The PDK used here is IHP SG13G2 with a modified .lib file: the timing, capacitance and power values were changed, while the .lef, .gds and wire RC files are unchanged. All results below are for the modified .lib, and differ from what the original PDK gives.

File: config.mk
export PLATFORM = ihp-sg13g2
export DESIGN_NAME = sum_avg_acc
export DESIGN_NICKNAME = d
export VERILOG_FILES = /design/src/rtl/sum_avg_acc.sv
export SDC_FILE = /design/constraint.sdc
export NUM_CORES = 1
export LEC_CHECK = 0
export BUFFER_PORTS_ARGS = -buffer_cell sg13g2_buf_2
export CORE_MARGIN = 25
export CORE_UTILIZATION = 36
export DETAILED_ROUTE_END_ITERATION = 16
export LIB_FILES = /design/modified/sg13g2_stdcell_typ_1p20V_25C.lib
export PLACE_DENSITY_LB_ADDON = 0.2
export SLEW_MARGIN = 25
export SYNTH_ARGS = -nofsm -noshare
export SYNTH_HDL_FRONTEND = slang
export SYNTH_SLANG_ARGS = --single-unit
File: constraint.sdc
create_clock -name clk -period 9.1 [get_ports clk]
set_clock_uncertainty 0.15 [all_clocks]
set_input_delay 2.73 -clock clk [delete_from_list [all_inputs] [get_ports clk]]
set_output_delay 2.73 -clock clk [all_outputs]
set_load 0.01 [all_outputs]
File: src/rtl/sum_avg_acc.sv
// Block averager: accumulates 2**LOG2_LEN signed sums and emits their floor mean over valid/ready.
// Optional feature macro SUM_AVG_SAT_EN: clip the mean to 16 bits signed and flag clipping on out_sat.
module sum_avg_acc #(
    parameter int LOG2_LEN = 2,
    parameter int IN_W     = 17
) (
    input  logic                   clk,
    input  logic                   rst,
    input  logic                   in_valid,
    input  logic signed [IN_W-1:0] in_sum,
    output logic                   in_ready,
    output logic                   out_valid,
`ifdef SUM_AVG_SAT_EN
    output logic signed [15:0]     out_avg,
`else
    output logic signed [IN_W-1:0] out_avg,
`endif
    input  logic                   out_ready,
    output logic                   out_sat
);

    localparam int ACC_W = IN_W + LOG2_LEN;
    localparam logic [LOG2_LEN-1:0] CNT_LAST = '1;
    localparam logic [LOG2_LEN-1:0] CNT_ONE  = LOG2_LEN'(1);

    typedef enum logic {
        ST_ACC  = 1'b0,
        ST_HOLD = 1'b1
    } state_t;

    state_t state_q;
    state_t state_d;

    logic signed [ACC_W-1:0] acc_p0;
    logic        [LOG2_LEN-1:0] cnt_p0;
    logic signed [ACC_W-1:0] sum_p0;
    logic signed [IN_W-1:0]  mean_p0;
    logic                    accept;
    logic                    last;

    function automatic logic signed [ACC_W-1:0] sext(input logic signed [IN_W-1:0] v);
        return {{LOG2_LEN{v[IN_W-1]}}, v};
    endfunction

    // Arithmetic shift gives floor (toward -inf) for negative sums.
    function automatic logic signed [IN_W-1:0] mean_floor(input logic signed [ACC_W-1:0] s);
        return IN_W'(s >>> LOG2_LEN);
    endfunction

`ifdef SUM_AVG_SAT_EN
    localparam logic signed [IN_W-1:0] MAX16 = IN_W'(32767);
    localparam logic signed [IN_W-1:0] MIN16 = IN_W'(-32768);

    // Returns {clipped, value16}.
    function automatic logic [16:0] sat16(input logic signed [IN_W-1:0] v);
        if (v > MAX16)
            return {1'b1, 16'h7FFF};
        else if (v < MIN16)
            return {1'b1, 16'h8000};
        else
            return {1'b0, v[15:0]};
    endfunction

    logic        [16:0] sat_res_p0;
    logic signed [15:0] avg_p1;
    logic               sat_p1;
`else
    logic signed [IN_W-1:0] avg_p1;
`endif

    // Control: state register
    always_ff @(posedge clk) begin
        if (rst)
            state_q <= ST_ACC;
        else
            state_q <= state_d;
    end

    always_comb begin
        state_d = state_q;
        case (state_q)
            ST_ACC:  if (accept && last) state_d = ST_HOLD;
            ST_HOLD: if (out_ready)      state_d = ST_ACC;
            default: state_d = ST_ACC;
        endcase
    end

    always_comb begin
        in_ready  = (state_q == ST_ACC) && !rst;
        out_valid = (state_q == ST_HOLD);
    end

    // Stage p0: accumulate
    always_comb begin
        accept  = in_valid && in_ready;
        last    = (cnt_p0 == CNT_LAST);
        sum_p0  = acc_p0 + sext(in_sum);
        mean_p0 = mean_floor(sum_p0);
    end

`ifdef SUM_AVG_SAT_EN
    always_comb begin
        sat_res_p0 = sat16(mean_p0);
    end
`endif

    always_ff @(posedge clk) begin
        if (rst) begin
            acc_p0 <= '0;
            cnt_p0 <= '0;
        end else if (accept) begin
            if (last) begin
                acc_p0 <= '0;
                cnt_p0 <= '0;
            end else begin
                acc_p0 <= sum_p0;
                cnt_p0 <= cnt_p0 + CNT_ONE;
            end
        end
    end

    // Stage p1: result register, only loaded on the block-closing accept
    always_ff @(posedge clk) begin
        if (rst) begin
            avg_p1 <= '0;
`ifdef SUM_AVG_SAT_EN
            sat_p1 <= 1'b0;
`endif
        end else if (accept && last) begin
`ifdef SUM_AVG_SAT_EN
            avg_p1 <= sat_res_p0[15:0];
            sat_p1 <= sat_res_p0[16];
`else
            avg_p1 <= mean_p0;
`endif
        end
    end

    assign out_avg = avg_p1;
`ifdef SUM_AVG_SAT_EN
    assign out_sat = sat_p1;
`else
    assign out_sat = 1'b0;
`endif

endmodule

File: ihp-sg13g2_excerpts/config.mk
# Excerpt of ihp-sg13g2/config.mk
# A value set with ?= is a default, which the design's own settings replace.
export DONT_USE_CELLS += \
sg13g2_lgcp_1 \
sg13g2_sighold \
sg13g2_slgcp_1 \
sg13g2_dfrbp_2
export IO_PLACER_V ?= Metal2
export IO_PLACER_H ?= Metal3
export MIN_ROUTING_LAYER    ?= Metal2
export MAX_ROUTING_LAYER    ?= Metal5
File: ihp-sg13g2_excerpts/tech.lef
# Excerpt of ihp-sg13g2/lef/sg13g2_tech.lef
LAYER Metal1
  TYPE ROUTING ;
  DIRECTION HORIZONTAL ;
  PITCH 0.42 ;
  WIDTH 0.16 ;
END Metal1
LAYER Metal2
  TYPE ROUTING ;
  DIRECTION VERTICAL ;
  PITCH 0.48 ;
  WIDTH 0.20 ;
END Metal2
LAYER Metal3
  TYPE ROUTING ;
  DIRECTION HORIZONTAL ;
  PITCH 0.42 ;
  WIDTH 0.20 ;
END Metal3
LAYER Metal4
  TYPE ROUTING ;
  DIRECTION VERTICAL ;
  PITCH 0.48 ;
  WIDTH 0.20 ;
END Metal4
LAYER Metal5
  TYPE ROUTING ;
  DIRECTION HORIZONTAL ;
  PITCH 0.42 ;
  WIDTH 0.20 ;
END Metal5
# Excerpt of ihp-sg13g2/lef/sg13g2_stdcell.lef
SITE CoreSite
  CLASS CORE ;
  SIZE 0.48 BY 3.78 ;
END CoreSite
File: ihp-sg13g2_excerpts/setRC.tcl
# Excerpt of ihp-sg13g2/setRC.tcl
# Resistance in kohm and capacitance in pF, per um of wire. Final timing uses extracted values instead.
set_layer_rc -layer Metal2 -resistance 2.53519E-03 -capacitance 1.69121E-04
set_layer_rc -layer Metal3 -resistance 1.54329E-03 -capacitance 1.82832E-04
set_layer_rc -layer Metal4 -resistance 6.31424E-04 -capacitance 1.66454E-04
set_layer_rc -layer Metal5 -resistance 6.84051E-04 -capacitance 8.57431E-05
set_wire_rc -signal -resistance 2.07259E-03 -capacitance 1.73072E-04
set_wire_rc -clock -resistance 2.48603E-03 -capacitance 1.44812E-04
File: ihp-sg13g2_excerpts/modified/cells.lib
/* modified .lib: these are not the original PDK's values */
/* Excerpt of the modified library that the flow read. It holds, for a selection of cell families,
   the type with the most instances after synthesis (run 1). It also covers part of the worst setup
   path after synthesis (run 1). Some of that path's arcs have their delay table, with only the
   index points near the path's slews and loads. Further tables are examples, with their first few
   index points only. Everything else is left out. */
/* /design/modified/sg13g2_stdcell_typ_1p20V_25C.lib (modified) */
library (sg13g2_stdcell_typ_1p20V_25C) {
  delay_model : table_lookup;
  capacitive_load_unit (1,pf);
  leakage_power_unit : "1pW";
  time_unit : "1ns";
  voltage_unit : "1V";
  nom_voltage : 1.2;
  power_lut_template (POWER_7x7ds1) {
    variable_1 : input_transition_time;
    variable_2 : total_output_net_capacitance;
  }
  lu_table_template (TIMING_DELAY_7x7ds1) {
    variable_1 : input_net_transition;
    variable_2 : total_output_net_capacitance;
  }
  power_lut_template (passive_POWER_7x1ds1) {
    variable_1 : input_transition_time;
  }
  cell (sg13g2_a21o_1) {
    area : 12.7008;
    cell_leakage_power : 334.005;
    pin (X) {
      direction : "output";
      function : "((A1*A2)+B1)";
      timing () {
        related_pin : "A1";
        timing_sense : positive_unate;
        timing_type : combinational;
        cell_rise (TIMING_DELAY_7x7ds1) {
          index_1 ("0.0186, 0.0966, 0.174");
          index_2 ("0.001, 0.0234, 0.039");
          values ( \
            "0.121961, 0.228705, 0.295164", \
            "0.176131, 0.283063, 0.349491", \
            "0.214521, 0.323149, 0.389628" \
          );
        }
      }
    }
    pin (A1) {
      direction : "input";
      capacitance : 0.00214689;
      rise_capacitance : 0.00214088;
      fall_capacitance : 0.0021529;
    }
    pin (A2) {
      direction : "input";
      capacitance : 0.0022178;
      rise_capacitance : 0.0022526;
      fall_capacitance : 0.00218299;
    }
    pin (B1) {
      direction : "input";
      capacitance : 0.00207899;
      rise_capacitance : 0.00212981;
      fall_capacitance : 0.00202817;
    }
  }
  cell (sg13g2_and2_1) {
    area : 9.072;
    cell_leakage_power : 253.202;
    pin (X) {
      direction : "output";
      function : "(A*B)";
      timing () {
        related_pin : "A";
        timing_sense : positive_unate;
        timing_type : combinational;
        cell_rise (TIMING_DELAY_7x7ds1) {
          index_1 ("0.0186, 0.0966");
          index_2 ("0.001, 0.0234");
          values ( \
            "0.0662975, 0.135082", \
            "0.0984872, 0.168245" \
          );
        }
      }
    }
    pin (A) {
      direction : "input";
      capacitance : 0.00165266;
      rise_capacitance : 0.00165384;
      fall_capacitance : 0.00165148;
    }
    pin (B) {
      direction : "input";
      capacitance : 0.00164848;
      rise_capacitance : 0.00168317;
      fall_capacitance : 0.00161378;
    }
  }
  cell (sg13g2_buf_1) {
    area : 7.2576;
    cell_leakage_power : 120.246;
    pin (X) {
      direction : "output";
      function : "A";
      timing () {
        related_pin : "A";
        timing_sense : positive_unate;
        timing_type : combinational;
        cell_fall (TIMING_DELAY_7x7ds1) {
          index_1 ("0.0186, 0.0966");
          index_2 ("0.001, 0.0234");
          values ( \
            "0.0721967, 0.147811", \
            "0.117109, 0.194726" \
          );
        }
      }
    }
    pin (A) {
      direction : "input";
      capacitance : 0.00165227;
      rise_capacitance : 0.00167369;
      fall_capacitance : 0.00163086;
    }
  }
  cell (sg13g2_dfrbpq_1) {
    area : 48.9888;
    cell_leakage_power : 592.199;
    pin (Q) {
      direction : "output";
      function : "IQ";
      timing () {
        related_pin : "CLK";
        timing_sense : non_unate;
        timing_type : rising_edge;
        cell_rise (TIMING_DELAY_7x7ds1) {
          index_1 ("0.0186, 0.0966, 0.174");
          index_2 ("0.001, 0.0234");
          values ( \
            "0.207895, 0.294669", \
            "0.257864, 0.345404", \
            "0.292004, 0.379383" \
          );
        }
      }
    }
    pin (CLK) {
      direction : "input";
      capacitance : 0.00232653;
      rise_capacitance : 0.00249425;
      fall_capacitance : 0.00213085;
      internal_power () {
        rise_power (passive_POWER_7x1ds1) {
          index_1 ("0.0186, 0.0966, 0.174");
          values ( \
            "0.0079537, 0.00767556, 0.00769457" \
          );
        }
      }
    }
    pin (D) {
      direction : "input";
      capacitance : 0.00119248;
      rise_capacitance : 0.00118401;
      fall_capacitance : 0.00120096;
    }
    pin (RESET_B) {
      direction : "input";
      capacitance : 0.00427279;
      rise_capacitance : 0.00428114;
      fall_capacitance : 0.00426584;
    }
    ff (IQ,IQN) {
      clear : "RESET_B'";
      clocked_on : "CLK";
      next_state : "D";
    }
  }
  cell (sg13g2_inv_1) {
    area : 5.4432;
    cell_leakage_power : 135.457;
    pin (Y) {
      direction : "output";
      function : "!(A)";
      timing () {
        related_pin : "A";
        timing_sense : negative_unate;
        timing_type : combinational;
        cell_rise (TIMING_DELAY_7x7ds1) {
          index_1 ("0.0186, 0.0966");
          index_2 ("0.001, 0.0234, 0.039");
          values ( \
            "0.0224155, 0.0925376, 0.139669", \
            "0.0434184, 0.138843, 0.187853" \
          );
        }
      }
    }
    pin (A) {
      direction : "input";
      capacitance : 0.00235131;
      rise_capacitance : 0.00239374;
      fall_capacitance : 0.00230888;
    }
  }
  cell (sg13g2_mux2_1) {
    area : 18.144;
    cell_leakage_power : 431.093;
    pin (X) {
      direction : "output";
      function : "(!S*A0)+(S*A1)";
      timing () {
        related_pin : "A0";
        timing_sense : positive_unate;
        timing_type : combinational;
        cell_rise (TIMING_DELAY_7x7ds1) {
          index_1 ("0.0186, 0.0966");
          index_2 ("0.001, 0.0234, 0.039");
          values ( \
            "0.100314, 0.189982, 0.246345", \
            "0.145406, 0.235497, 0.291982" \
          );
        }
      }
    }
    pin (A0) {
      direction : "input";
      capacitance : 0.00197419;
      rise_capacitance : 0.00200434;
      fall_capacitance : 0.00194404;
    }
    pin (A1) {
      direction : "input";
      capacitance : 0.00204807;
      rise_capacitance : 0.0020781;
      fall_capacitance : 0.00201805;
    }
    pin (S) {
      direction : "input";
      capacitance : 0.00358572;
      rise_capacitance : 0.00361858;
      fall_capacitance : 0.00355286;
    }
  }
  cell (sg13g2_nand2_1) {
    area : 7.2576;
    cell_leakage_power : 147.867;
    pin (Y) {
      direction : "output";
      function : "!(A*B)";
      timing () {
        related_pin : "A";
        timing_sense : negative_unate;
        timing_type : combinational;
        cell_rise (TIMING_DELAY_7x7ds1) {
          index_1 ("0.0186, 0.0966");
          index_2 ("0.001, 0.0234, 0.039");
          values ( \
            "0.0240811, 0.0920719, 0.137902", \
            "0.0463279, 0.137284, 0.184748" \
          );
        }
      }
    }
    pin (A) {
      direction : "input";
      capacitance : 0.00271277;
      rise_capacitance : 0.00275198;
      fall_capacitance : 0.00267357;
    }
    pin (B) {
      direction : "input";
      capacitance : 0.00279943;
      rise_capacitance : 0.00291027;
      fall_capacitance : 0.00268859;
    }
  }
  cell (sg13g2_nor2_1) {
    area : 7.2576;
    cell_leakage_power : 123.556;
    pin (Y) {
      direction : "output";
      function : "!(A+B)";
      timing () {
        related_pin : "B";
        timing_sense : negative_unate;
        timing_type : combinational;
        cell_rise (TIMING_DELAY_7x7ds1) {
          index_1 ("0.0186, 0.0966");
          index_2 ("0.001, 0.0234");
          values ( \
            "0.028355, 0.134307", \
            "0.0466546, 0.16255" \
          );
        }
      }
      internal_power () {
        related_pin : "B";
        rise_power (POWER_7x7ds1) {
          index_1 ("0.0186, 0.0966");
          index_2 ("0.001, 0.0234, 0.039");
          values ( \
            "0.0025335, 0.00300736, 0.0030102", \
            "0.00243888, 0.00272008, 0.00276036" \
          );
        }
      }
    }
    pin (A) {
      direction : "input";
      capacitance : 0.00218929;
      rise_capacitance : 0.00216877;
      fall_capacitance : 0.00220981;
    }
    pin (B) {
      direction : "input";
      capacitance : 0.00210172;
      rise_capacitance : 0.00215479;
      fall_capacitance : 0.00204864;
    }
  }
  cell (sg13g2_o21ai_1) {
    area : 9.072;
    cell_leakage_power : 169.698;
    pin (Y) {
      direction : "output";
      function : "!((A1+A2)*B1)";
      timing () {
        related_pin : "A1";
        timing_sense : negative_unate;
        timing_type : combinational;
        cell_rise (TIMING_DELAY_7x7ds1) {
          index_1 ("0.0186, 0.0966");
          index_2 ("0.001, 0.0234, 0.039");
          values ( \
            "0.0895676, 0.29966, 0.443519", \
            "0.127767, 0.343083, 0.48732" \
          );
        }
      }
      internal_power () {
        related_pin : "B1";
        rise_power (POWER_7x7ds1) {
          index_1 ("0.0186, 0.0966");
          index_2 ("0.001, 0.0234, 0.039");
          values ( \
            "0.00191602, 0.00249704, 0.00248842", \
            "0.0017425, 0.00223001, 0.0022741" \
          );
        }
      }
    }
    pin (A1) {
      direction : "input";
      capacitance : 0.0028321;
      rise_capacitance : 0.00290991;
      fall_capacitance : 0.00275429;
    }
    pin (A2) {
      direction : "input";
      capacitance : 0.0028061;
      rise_capacitance : 0.00296313;
      fall_capacitance : 0.00264907;
    }
    pin (B1) {
      direction : "input";
      capacitance : 0.00269609;
      rise_capacitance : 0.00277168;
      fall_capacitance : 0.0026205;
    }
  }
  cell (sg13g2_or2_1) {
    area : 9.072;
    cell_leakage_power : 122.938;
    pin (X) {
      direction : "output";
      function : "(A+B)";
      timing () {
        related_pin : "A";
        timing_sense : positive_unate;
        timing_type : combinational;
        cell_rise (TIMING_DELAY_7x7ds1) {
          index_1 ("0.0186, 0.0966, 0.174");
          index_2 ("0.001, 0.0234");
          values ( \
            "0.065949, 0.143139", \
            "0.109431, 0.187233", \
            "0.137471, 0.216291" \
          );
        }
      }
    }
    pin (A) {
      direction : "input";
      capacitance : 0.00175281;
      rise_capacitance : 0.0017461;
      fall_capacitance : 0.00175951;
    }
    pin (B) {
      direction : "input";
      capacitance : 0.00163096;
      rise_capacitance : 0.00166776;
      fall_capacitance : 0.00159414;
    }
  }
  cell (sg13g2_tiehi) {
    area : 7.2576;
    cell_leakage_power : 67.9373;
    pin (L_HI) {
      direction : "output";
      function : "1";
    }
  }
  cell (sg13g2_xnor2_1) {
    area : 14.5152;
    cell_leakage_power : 229.825;
    pin (Y) {
      direction : "output";
      function : "!(A^B)";
      timing () {
        related_pin : "A";
        timing_sense : non_unate;
        timing_type : combinational;
        cell_rise (TIMING_DELAY_7x7ds1) {
          index_1 ("0.0186, 0.0966, 0.174");
          index_2 ("0.001, 0.0234, 0.039");
          values ( \
            "0.08377, 0.287079, 0.425574", \
            "0.126184, 0.336618, 0.475674", \
            "0.152533, 0.379405, 0.519662" \
          );
        }
      }
    }
    pin (A) {
      direction : "input";
      capacitance : 0.00449743;
      rise_capacitance : 0.00452398;
      fall_capacitance : 0.00447088;
    }
    pin (B) {
      direction : "input";
      capacitance : 0.00407065;
      rise_capacitance : 0.00408769;
      fall_capacitance : 0.00405361;
    }
  }
}
The following results are with the modified .lib, not the original.
The excerpt's cells in the synthesized netlist (run 1)
{"lib_cell": "nor2_1", "n": 41, "area_um2": 297.6}
{"lib_cell": "dfrbpq_1", "n": 39, "area_um2": 1910.6}
{"lib_cell": "o21ai_1", "n": 36, "area_um2": 326.6}
{"lib_cell": "nand2_1", "n": 25, "area_um2": 181.4}
{"lib_cell": "a21o_1", "n": 19, "area_um2": 241.3}
{"lib_cell": "buf_1", "n": 19, "area_um2": 137.9}
{"lib_cell": "xnor2_1", "n": 16, "area_um2": 232.2}
{"lib_cell": "or2_1", "n": 9, "area_um2": 81.6}
{"lib_cell": "inv_1", "n": 9, "area_um2": 49.0}
{"lib_cell": "and2_1", "n": 7, "area_um2": 63.5}
{"lib_cell": "mux2_1", "n": 6, "area_um2": 108.9}
{"lib_cell": "tiehi", "n": 1, "area_um2": 7.3}
{"lib_cell": "other types (16)", "n": 120, "area_um2": 1322.3}
{"lib_cell": "all cells", "n": 347, "area_um2": 4960.2}

Worst setup path after synthesis (run 1), arc by arc
No wires, ideal clock.
{"block": "synth_path_start", "kind": "input -> output", "port_arrival_ns": 2.7300}
{"lib_cell": "buf_1", "arc": "A to X", "edge_in_out": "fall to fall", "in_slew_ns": 0.0000, "output_load_pF": 0.0195, "arc_delay_ns": 0.1235}
{"lib_cell": "nor2_1", "arc": "B to Y", "edge_in_out": "fall to rise", "in_slew_ns": 0.0933, "output_load_pF": 0.0146, "arc_delay_ns": 0.1160}
{"block": "synth_path_end", "t_arrival_ns": 2.9694, "t_required_ns": 6.2200, "slack_ns": 3.2506}

The following results are with the modified .lib, not the original.
==> results.ini, run 1 <==
[run_status]
run_status=finished, final reports clean

[critical_path]
crit_required_ns=6.22
cpPeakStageDelay_ns=0.16
cpMostUsedCell=buf_2
r2r_slack_ns=6.05
r2r_cells=10
arrival_ns=3.10
critPathCaptureType=primary output
crit_path_end=in_ready
cp-start-kind=input port
r2r_start=acc_p0[1]
criticalPathCategory=input port to primary output
r2r-end=acc_p0[15]
crit_start=rst
path_max_fanout=6
slowest_stage=buf_2
path_cells=buf_2 -> nor2_1 -> buf_2

[clock_network]
cts_hold_buf=0
cts_sinks=39
clock_latency_ns=0.31
cts.repair.resized=0
numCtsBuffers=9
cts_tree=built
clk_pin_slew_ns=0.05
h-tree-depth=3
cts_setup_buffers=0
cts_root_buf=buf_4
cts_buffer_depth=2

[floorplan]
start_util=0.375
tapCellCount=0
dieArea_um2=28000
ios=41
fp.coreArea_um2=13200
num_rows=30
fp.dieW_um=167
die_y_um=167

[route]
ant_nets=0
num_vias=2440
drc=0
vias_per_cell=5.62
drt_wl_total_mm=9.63
first_iter_violations=75
drt-wirelength-per-cell_um=22.2
dr.pass1.iters=4

[placed_design]
gp_routability_congestion=0.499
hpwlAfterDp_mm=7.66
io_buffers=39

[cells_and_area]
diodes=0
nets=456
fin_util=0.433
drive_above_1_share=0.115
layout_commonest_cell=nor2_1
layout_common_cells=nor2_1 (41), dfrbpq_1 (39), tiehi (39), buf_2 (39), o21ai_1 (36)
area_growth_pct=15.4

[synth]
syn_inst=347
syn-cell-area_um2=4960
yosysUniqueCellTypes=28
ys_seq_elements=39
synth_xor_area_frac=0.0907
synth-compound-area-share=0.181
syn_area_per_cell_um2=14.3
synth_comb_area_leader=simple AND/OR/NAND/NOR gates
synth-simple-area-share=0.280
yosys_warnings=1
ys_seq_area_frac=0.385
synth_mux_area_frac=0.0219

[global_route]
antenna_found_initial=0
overflow=0
grt_pass1_wl_mm=15.8
grt_max_degree=9
grt_pass1_vias=2606
grt.total_usage=0.0483

[sta]
final-setup-viol-count=0
rsz0062_at_grt=false
hold_viol=0
slew_violations=0
relSlewSlack=0.827
max_freq_mhz=167
period_minus_slack_ns=5.98
worst_slew_pin_slew_ns=0.434
fin_tns_setup_ns=0
drv_fanout=0
fin_crit_sh=0.657

[power_and_ir_drop]
power.density_nw_per_um2=56.5
total_power_mw=0.324
power.leakage_nw=578
ir_drop_uv=630

[hold_path]
hp-class=register to register

[flow_run]
drv_cap=0

-- layer usage --
layer	vias up	wire length (um)	part of all wire	global-route usage
Metal5	-	0	0	0
Metal4	0	94	0.0098	0
Metal3	21	4460	0.46	0.0793
Metal2	1049	5070	0.53	0.118
Metal1	1370	-	-	-
-- cells in the mapped netlist, drive strengths merged --
master | number | area share
nand4 | 4 | 0.0088
a21oi | 16 | 0.030
nand2b | 6 | 0.011
nand3 | 16 | 0.029
nor3 | 16 | 0.031
tielo | 1 | 0.0015
buf | 19 | 0.028
and3 | 3 | 0.0077
a221oi | 5 | 0.015
or3 | 2 | 0.0051
nor2 | 41 | 0.060
or2 | 9 | 0.016
xnor2 | 16 | 0.047
nor2b | 7 | 0.013
nand2 | 25 | 0.037
tiehi | 1 | 0.0015
and2 | 7 | 0.013
dfrbpq | 39 | 0.39
mux2 | 6 | 0.022
o21ai | 36 | 0.066
a21o | 19 | 0.049
a22oi | 10 | 0.022
nand3b | 18 | 0.046
or4 | 1 | 0.0029
inv | 9 | 0.0099
xor2 | 15 | 0.044
-- cell type report --
class	count	area, um^2
timing repair buffer	58	492
sequential	39	1910
multi-input combinational	278	2850
tie	40	290
fill	858	7500
clock inverter	1	5.44
clock buffer	9	131
inverter	9	49.0
-- per-stage QoR --
stage	setup WS [ns]	instance area, um^2	hold slack [ns]	instances
finish	3.12	5730	0.241	434
global route	3.08	5730	0.277	434
CTS	3.12	5730	0.248	434
detailed placement	3.12	5590	0.223	424
global placement	3.13	5590	0.218	424
floorplan	3.25	5240	0.232	385
-- where the power goes --
part / internal, mW / total [mW] / switching (mW)
sequential: 0.176 / 0.183 / 0.00746
clock: 0.0460 / 0.0826 / 0.0361
combinational: 0.0256 / 0.0576 / 0.0319
-- critical path: cells and delay by family --
family,cells,cell delay (ns)
buf+inv,2,0.29
simple gates,1,0.09
-- registers in the layout, indices dropped and copies added, names as in the netlist --
register,cells
out_avg,17
cnt_p0,2
acc_p0,19
out_valid,1
-- cell families after synthesis --
logic type / count (synthesis)
flip-flops: 39
other: 2
AO/OA/AOI/OAI: 86
multiplexers: 6
XOR/XNOR: 31
buffers and inverters: 28
AND/OR/NAND/NOR: 155
-- how the worst min path moves through the flow --
stage          cells past startpoint         from          end
2_1_floorplan                      2    acc_p0[1]    acc_p0[1]
3_3_place_gp                       2  out_avg[13]  out_avg[13]
3_5_place_dp                       2  out_avg[13]  out_avg[13]
4_1_cts                            2   out_avg[2]   out_avg[2]
5_1_grt                            2   out_avg[2]   out_avg[2]
6_report                           2  out_avg[13]  out_avg[13]
No activity file was read; power rests on OpenSTA's default activity.
==> run 2, diff against run 1 <==
==> constraint.sdc (replaced) <==
create_clock -name clk -period 5.9 [get_ports clk]
set_clock_uncertainty 0.15 [all_clocks]
set_input_delay 1.77 -clock clk [delete_from_list [all_inputs] [get_ports clk]]
set_output_delay 1.77 -clock clk [all_outputs]
set_load 0.01 [all_outputs]
The following results are with the modified .lib, not the original.
==> run 2 against run 1 <==
  * Sequential power up 55%
  * Global-route usage down 0.098 points
  * Die area unchanged
  * Non-clock buffer count up 1
  * Sequential share of layout area about the same
  * Combinational power up 53%
  * Routed wire length up 0.26%
  * Critical endpoint is now acc_p0[15]
==> results.ini, run 2 (synthesized netlist as in run 1, its figures left out) <==
[run_status]
run_status=finished, final reports clean

[sta]
final-setup-viol-count=0  ; unchanged
slew_violations=0  ; unchanged
holdWs_ns=0.238  ; -0.00304 ns
rsz0062_at_grt=false
fin_tns_setup_ns=0  ; unchanged
max_freq_mhz=232
period_minus_slack_ns=4.31
hold_viol=0  ; unchanged
drv_fanout=0  ; unchanged
fin_crit_sh=0.730
worst_slew_pin_slew_ns=0.402  ; -0.0325 ns
relSlewSlack=0.840  ; +0.0130

[route]
dr.pass1.iters=4  ; unchanged
top_layer=Metal4
drt_wl_total_mm=9.65  ; +0.26%
wl_metal3_mm=4.27  ; -4.2%
vias_per_cell=5.77  ; +2.6%
first_iter_violations=102  ; +36%
wl_metal4_um=123  ; +31%
ant_nets=0  ; unchanged
drc=0  ; unchanged
drt-wirelength-per-cell_um=22.2  ; about the same
num_vias=2509  ; +2.8%
wl_metal2_mm=5.25  ; +3.6%

[global_route]
grt_max_degree=9  ; unchanged
antenna_found_initial=0  ; unchanged
grt.total_usage=0.0473  ; -0.000975
grt_pass1_wl_mm=15.3  ; -2.9%
overflow=0  ; unchanged
grt_pass1_vias=2471  ; -5.2%

[clock_network]
cts_sinks=39  ; unchanged
cts_setup_buffers=0  ; unchanged
cts.repair.resized=0  ; unchanged
clock_latency_ns=0.31  ; about the same
cts_root_buf=buf_4
h-tree-depth=3  ; unchanged
cts_tree=built
cts_hold_buf=0  ; unchanged
clk_pin_slew_ns=0.06  ; about the same
cts_buffer_depth=2  ; unchanged
numCtsBuffers=9  ; unchanged

[power_and_ir_drop]
power.switching_mw=0.115  ; +52%
power.density_nw_per_um2=86.7  ; +53%
seqPwrFrac=0.569  ; +0.002
switching_share=0.231  ; -0.00270
ir_drop_uv=940  ; +49%
p_comb_frac=0.178  ; about the same
power.leakage_nw=583  ; +0.82%
p_int_mw=0.382  ; +54%
power.share.clock=0.253  ; -0.002

[cells_and_area]
area_growth_pct=15.6
fin_util=0.433  ; +0.000549
nets=457  ; +0.22%
largest_reg_flops=19  ; unchanged
layout_common_cells=nor2_1 (41), dfrbpq_1 (39), tiehi (39), buf_2 (39), o21ai_1 (36)
regMostFlops=acc_p0
diodes=0  ; unchanged
instances_no_fill=435  ; +0.23%
layout_commonest_cell=nor2_1
drive_above_1_share=0.115  ; -0.000265

[critical_path]
cp_num_buf_inv=1  ; -1
cp-start-kind=input port
crit_cells=11  ; +8
crit_required_ns=5.90  ; -0.32 ns
path_cells=buf_2 -> or2_1 -> a221oi_1 -> o21ai_1 -> a21o_1 -> a221oi_1 -> a21oi_1 -> nor3_2 -> xor2_1 -> a21o_1 -> a21o_1
path_max_fanout=7  ; +1
criticalPathCategory=input port to register
slowest_stage=a221oi_1
cpPeakStageDelay_ns=0.41  ; +0.25 ns
critPathCaptureType=register
r2r_cells=10  ; unchanged
cpMostUsedCell=a21o_1
cp_top_family=compound AO/OA/AOI/OAI gates
arrival_ns=4.31  ; +1.21 ns
r2r_slack_ns=2.86  ; -3.19 ns

[floorplan]
start_util=0.375  ; unchanged
die_y_um=167  ; unchanged
fp.coreArea_um2=13200  ; unchanged
fp.dieW_um=167  ; unchanged
tapCellCount=0  ; unchanged
ios=41  ; unchanged
num_rows=30  ; unchanged
dieArea_um2=28000  ; unchanged

[flow_run]
drv_cap=0  ; unchanged

[placed_design]
dp.cells=425  ; +0.24%
hpwlAfterDp_mm=7.63  ; -0.42%
gp_routability_congestion=0.507  ; +1.6%
io_buffers=39  ; unchanged

[hold_path]
hold_depth=2  ; unchanged
hp-class=register to register

## run 2: cell types whose count changed in the layout (fill, tap and decap cells not counted), sizes merged
cell | previous run | this run
buf | 67 | 68
## run 2: area by class of cell
| class | instances | area (um^2) |
|---|---|---|
| inverter | 9 | 49.0 |
| sequential | 39 | 1910 |
| multi-input combinational | 278 | 2850 |
| clock buffer | 9 | 131 |
| clock inverter | 1 | 5.44 |
| tie | 40 | 290 |
| timing repair buffer | 59 | 499 |
| fill | 846 | 7490 |
## run 2: final timing paths
kind,from,endpoint
setup reg to reg,acc_p0[1],acc_p0[15]
hold reg to reg,out_avg[1],out_avg[1]
hold / removal,out_avg[1],out_avg[1]
setup / recovery,in_sum[1],acc_p0[15]
## run 2: layer usage
metal	vias to the layer above	GRT usage
Metal3	31	0.0748
Metal1	1368	-
Metal5	-	0
Metal2	1110	0.119
Metal4	0	0.000477
## run 2: worst min-delay path, delay by kind of cell (launching register included)
kind,cells,cell delay [ns]
simple gates,1,0.05
flops,1,0.24
compound gates,1,0.05
## run 2: power by group through the flow
stage	Combinational, mW	Clock, mW	Sequential (mW)
6_report	0.0884	0.126	0.283
5_1_grt	0.101	0.143	0.285
4_1_cts	0.0880	0.133	0.283
3_5_place_dp	0.0877	0	0.287
3_3_place_gp	0.0860	0	0.287
2_1_floorplan	0.0651	0	0.283
## run 2: stage by stage
| stage | setup WS, ns | power [mW] | cell area (um^2) |
|---|---|---|---|
| 3_5_place_dp | 1.29 | 0.375 | 5600 |
| 4_1_cts | 1.61 | 0.504 | 5730 |
| 3_3_place_gp | 1.40 | 0.373 | 5600 |
| 5_1_grt | 1.35 | 0.528 | 5730 |
| 2_1_floorplan | 1.86 | 0.348 | 5240 |
| 6_report | 1.59 | 0.497 | 5730 |
==> run 3, diff against run 2 <==
--- a/config.mk
+++ b/config.mk
@@ -5,6 +5,7 @@
 export SDC_FILE = /design/constraint.sdc
 export NUM_CORES = 1
 export LEC_CHECK = 0
+export ABC_AREA = 1
 export BUFFER_PORTS_ARGS = -buffer_cell sg13g2_buf_2
 export CORE_MARGIN = 25
 export CORE_UTILIZATION = 36
==> constraint.sdc (replaced) <==
create_clock -name clk -period 4 [get_ports clk]
set_clock_uncertainty 0.15 [all_clocks]
set_input_delay 1.2 -clock clk [delete_from_list [all_inputs] [get_ports clk]]
set_output_delay 1.2 -clock clk [all_outputs]
set_load 0.01 [all_outputs]
The following results are with the modified .lib, not the original.
==> run 3 against run 2 <==
  * Cell area decreased by 9.7%
  * Area after synthesis shrank 11%
  * Utilization up 0.94 points
  * Largest cell class unchanged
  * Highest routed layer unchanged
==> results.ini, run 3 <==
[synth]
syn-cell-area_um2=4440  ; -11%
synthTopCellsByArea=dfrbpq_1 (43%), nor2_1 (12%), nand2_1 (6.2%), nor2b_2 (5.4%), inv_1 (5.4%)
synth_flop_cell=dfrbpq_1
yosysMostFrequentCell=nor2_1
yosysTopAreaCell=dfrbpq_1
synth_top_area_share=0.431  ; +0.0454
ys_seq_elements=39  ; unchanged
synth-simple-area-share=0.357  ; +0.0763
syn_area_per_cell_um2=13.7  ; -4.5%
synth_xor_area_frac=0.0523  ; -0.0384
yosys_warnings=1  ; unchanged
yosysUniqueCellTypes=26  ; -7.1%
ys_seq_area_frac=0.431  ; +0.0454
synth-compound-area-share=0.0788  ; -0.103
synth_comb_area_leader=simple AND/OR/NAND/NOR gates
syn_inst=325  ; -6.3%
yosys-top-cells-count=nor2_1 (71), inv_1 (44), dfrbpq_1 (39), nand2_1 (38), nor2b_2 (19)
synth_mux_area_frac=0  ; -0.0219

[sta]
relSlewSlack=0.896  ; +0.0564
max_freq_mhz=353
period_minus_slack_ns=2.83
slew_violations=0  ; unchanged
rsz0062_at_grt=false
drv_fanout=0  ; unchanged
final-setup-viol-count=0  ; unchanged
hold_viol=0  ; unchanged
fin_tns_setup_ns=0  ; unchanged
holdWs_ns=0.208  ; -0.0304 ns
fin_crit_sh=0.708
worst_slew_pin_slew_ns=0.260  ; -0.141 ns

[critical_path]
critPathCaptureType=primary output
r2r_start=acc_p0[3]
r2r-end=acc_p0[14]
r2r_slack_ns=2.20  ; -0.66 ns
crit_required_ns=2.65  ; -3.25 ns
path_max_fanout=5  ; -2
criticalPathCategory=input port to primary output
r2r_cells=16  ; +6
arrival_ns=1.48  ; -2.83 ns
cp-start-kind=input port

[cells_and_area]
layout_common_cells=nor2_1 (71), inv_1 (45), dfrbpq_1 (39), tiehi (39), buf_2 (39)
layout_commonest_cell=nor2_1
area_growth_pct=16.6
regMostFlops=acc_p0
nets=436  ; -4.6%
diodes=0  ; unchanged
drive_above_1_share=0.208  ; +0.0928
fin_area_um2=5170  ; -9.7%
instances_no_fill=414  ; -4.8%
largest_reg_flops=19  ; unchanged

[route]
first_iter_violations=114  ; +12%
ant_nets=0  ; unchanged
dr.pass1.iters=4  ; unchanged
drt_wl_total_mm=8.19  ; -15%
drc=0  ; unchanged
drt-wirelength-per-cell_um=19.8  ; -11%
num_vias=2046  ; -18%
vias_per_cell=4.94  ; -14%

[global_route]
metal4_usage=0.00121  ; +0.000737
grt_max_degree=9  ; unchanged
grt_pass1_wl_mm=13.3  ; -13%
grtUsagemetal3=0.0715  ; -0.00330
busiest_layer=Metal2
grt.total_usage=0.0460  ; -0.00124
grt.metal2_usage=0.117  ; -0.00211
antenna_found_initial=0  ; unchanged
overflow=0  ; unchanged
grt_pass1_vias=2193  ; -11%

[hold_path]
whs_endpoint=out_avg[16]
hold_depth=2  ; unchanged
hold_start=out_avg[16]
hp-class=register to register

[power_and_ir_drop]
power.density_nw_per_um2=132  ; +52%
p_int_mw=0.543  ; +42%
power.share.clock=0.274  ; +0.021
total_power_mw=0.683  ; +37%
p_comb_frac=0.148  ; -0.030
switching_share=0.204  ; -0.0268
power.leakage_nw=501  ; -14%
power.switching_mw=0.139  ; +21%
ir_drop_uv=1320  ; +41%
seqPwrFrac=0.578  ; +0.009

[run_status]
run_status=finished, final reports clean

[floorplan]
num_rows=28  ; -6.7%
fp.dieW_um=161  ; -3.8%
dieArea_um2=25900  ; -7.4%
ios=41  ; unchanged
fp.coreArea_um2=11700  ; -12%
tapCellCount=0  ; unchanged
start_util=0.380  ; +0.00478
die_y_um=161  ; -3.8%

[placed_design]
hpwlAfterDp_mm=6.70  ; -12%
dp.cells=404  ; -4.9%
io_buffers=39  ; unchanged
gp_routability_congestion=0.480  ; -5.3%
dpl_cell_area_um2=5040  ; -10%

[flow_run]
drv_cap=0  ; unchanged

[clock_network]
cts_root_buf=buf_4
cts_tree=built
clock_latency_ns=0.31  ; about the same
cts_buffer_depth=2  ; unchanged
cts_hold_buf=0  ; unchanged
h-tree-depth=3  ; unchanged
cts_setup_buffers=0  ; unchanged
cts.repair.resized=0  ; unchanged
numCtsBuffers=9  ; unchanged
clk_pin_slew_ns=0.05  ; about the same
cts_sinks=39  ; unchanged

## run 3: cell count changes in the layout (fill, tap and decap cells not counted), moves of 16 or more
| cell | delta |
|---|---|
| nand3b_1 | -18 |
| o21ai_1 | -23 |
| nor2b_2 | +19 |
| nor2_1 | +30 |
| nand3_1 | -16 |
| a21o_1 | -19 |
| inv_1 | +35 |
## run 3: kinds of logic after synthesis
family | count (synthesis)
AND/OR/NAND/NOR | 180
buffers and inverters | 53
other | 2
AO/OA/AOI/OAI | 35
flip-flops | 39
XOR/XNOR | 16
## run 3: layout make-up
| type | instances | area, um^2 |
|---|---|---|
| fill | 762 | 6510 |
| multi-input combinational | 231 | 2160 |
| sequential | 39 | 1910 |
| timing repair buffer | 50 | 434 |
| tie | 40 | 290 |
| inverter | 44 | 240 |
| clock buffer | 9 | 131 |
| clock inverter | 1 | 5.44 |
## run 3: routing by layer
metal   wire length [um]  vias to the layer above  part of all wire
Metal5                 0                        -                 0
Metal4               126                        0             0.015
Metal3              3470                       21              0.42
Metal1                 -                     1168                 -
Metal2              4590                      857              0.56
## run 3: how the worst max path moves through the flow
stage,from,end
3_3_place_gp,rst,in_ready
6_report,rst,in_ready
4_1_cts,rst,in_ready
3_5_place_dp,rst,in_ready
2_1_floorplan,rst,in_ready
5_1_grt,rst,in_ready
## run 3: power groups by stage
stage	logic, mW	registers (mW)	clock network, mW
after floorplan	0.0779	0.400	0
after detailed placement	0.101	0.401	0
after global placement	0.0989	0.401	0
after global routing	0.116	0.395	0.213
final	0.101	0.395	0.187
after CTS	0.101	0.394	0.195
## run 3: critical path: stages
cell and delay [ns]:
buf_2 0.10, nor2_1 0.06, buf_2 0.13
## run 3: through the flow
step / worst slack [ns] / utilization
after global placement: 1.17 / 0.431
final: 1.17 / 0.443
after detailed placement: 1.16 / 0.431
after CTS: 1.16 / 0.443
after floorplan: 1.27 / -
after global routing: 1.14 / 0.443
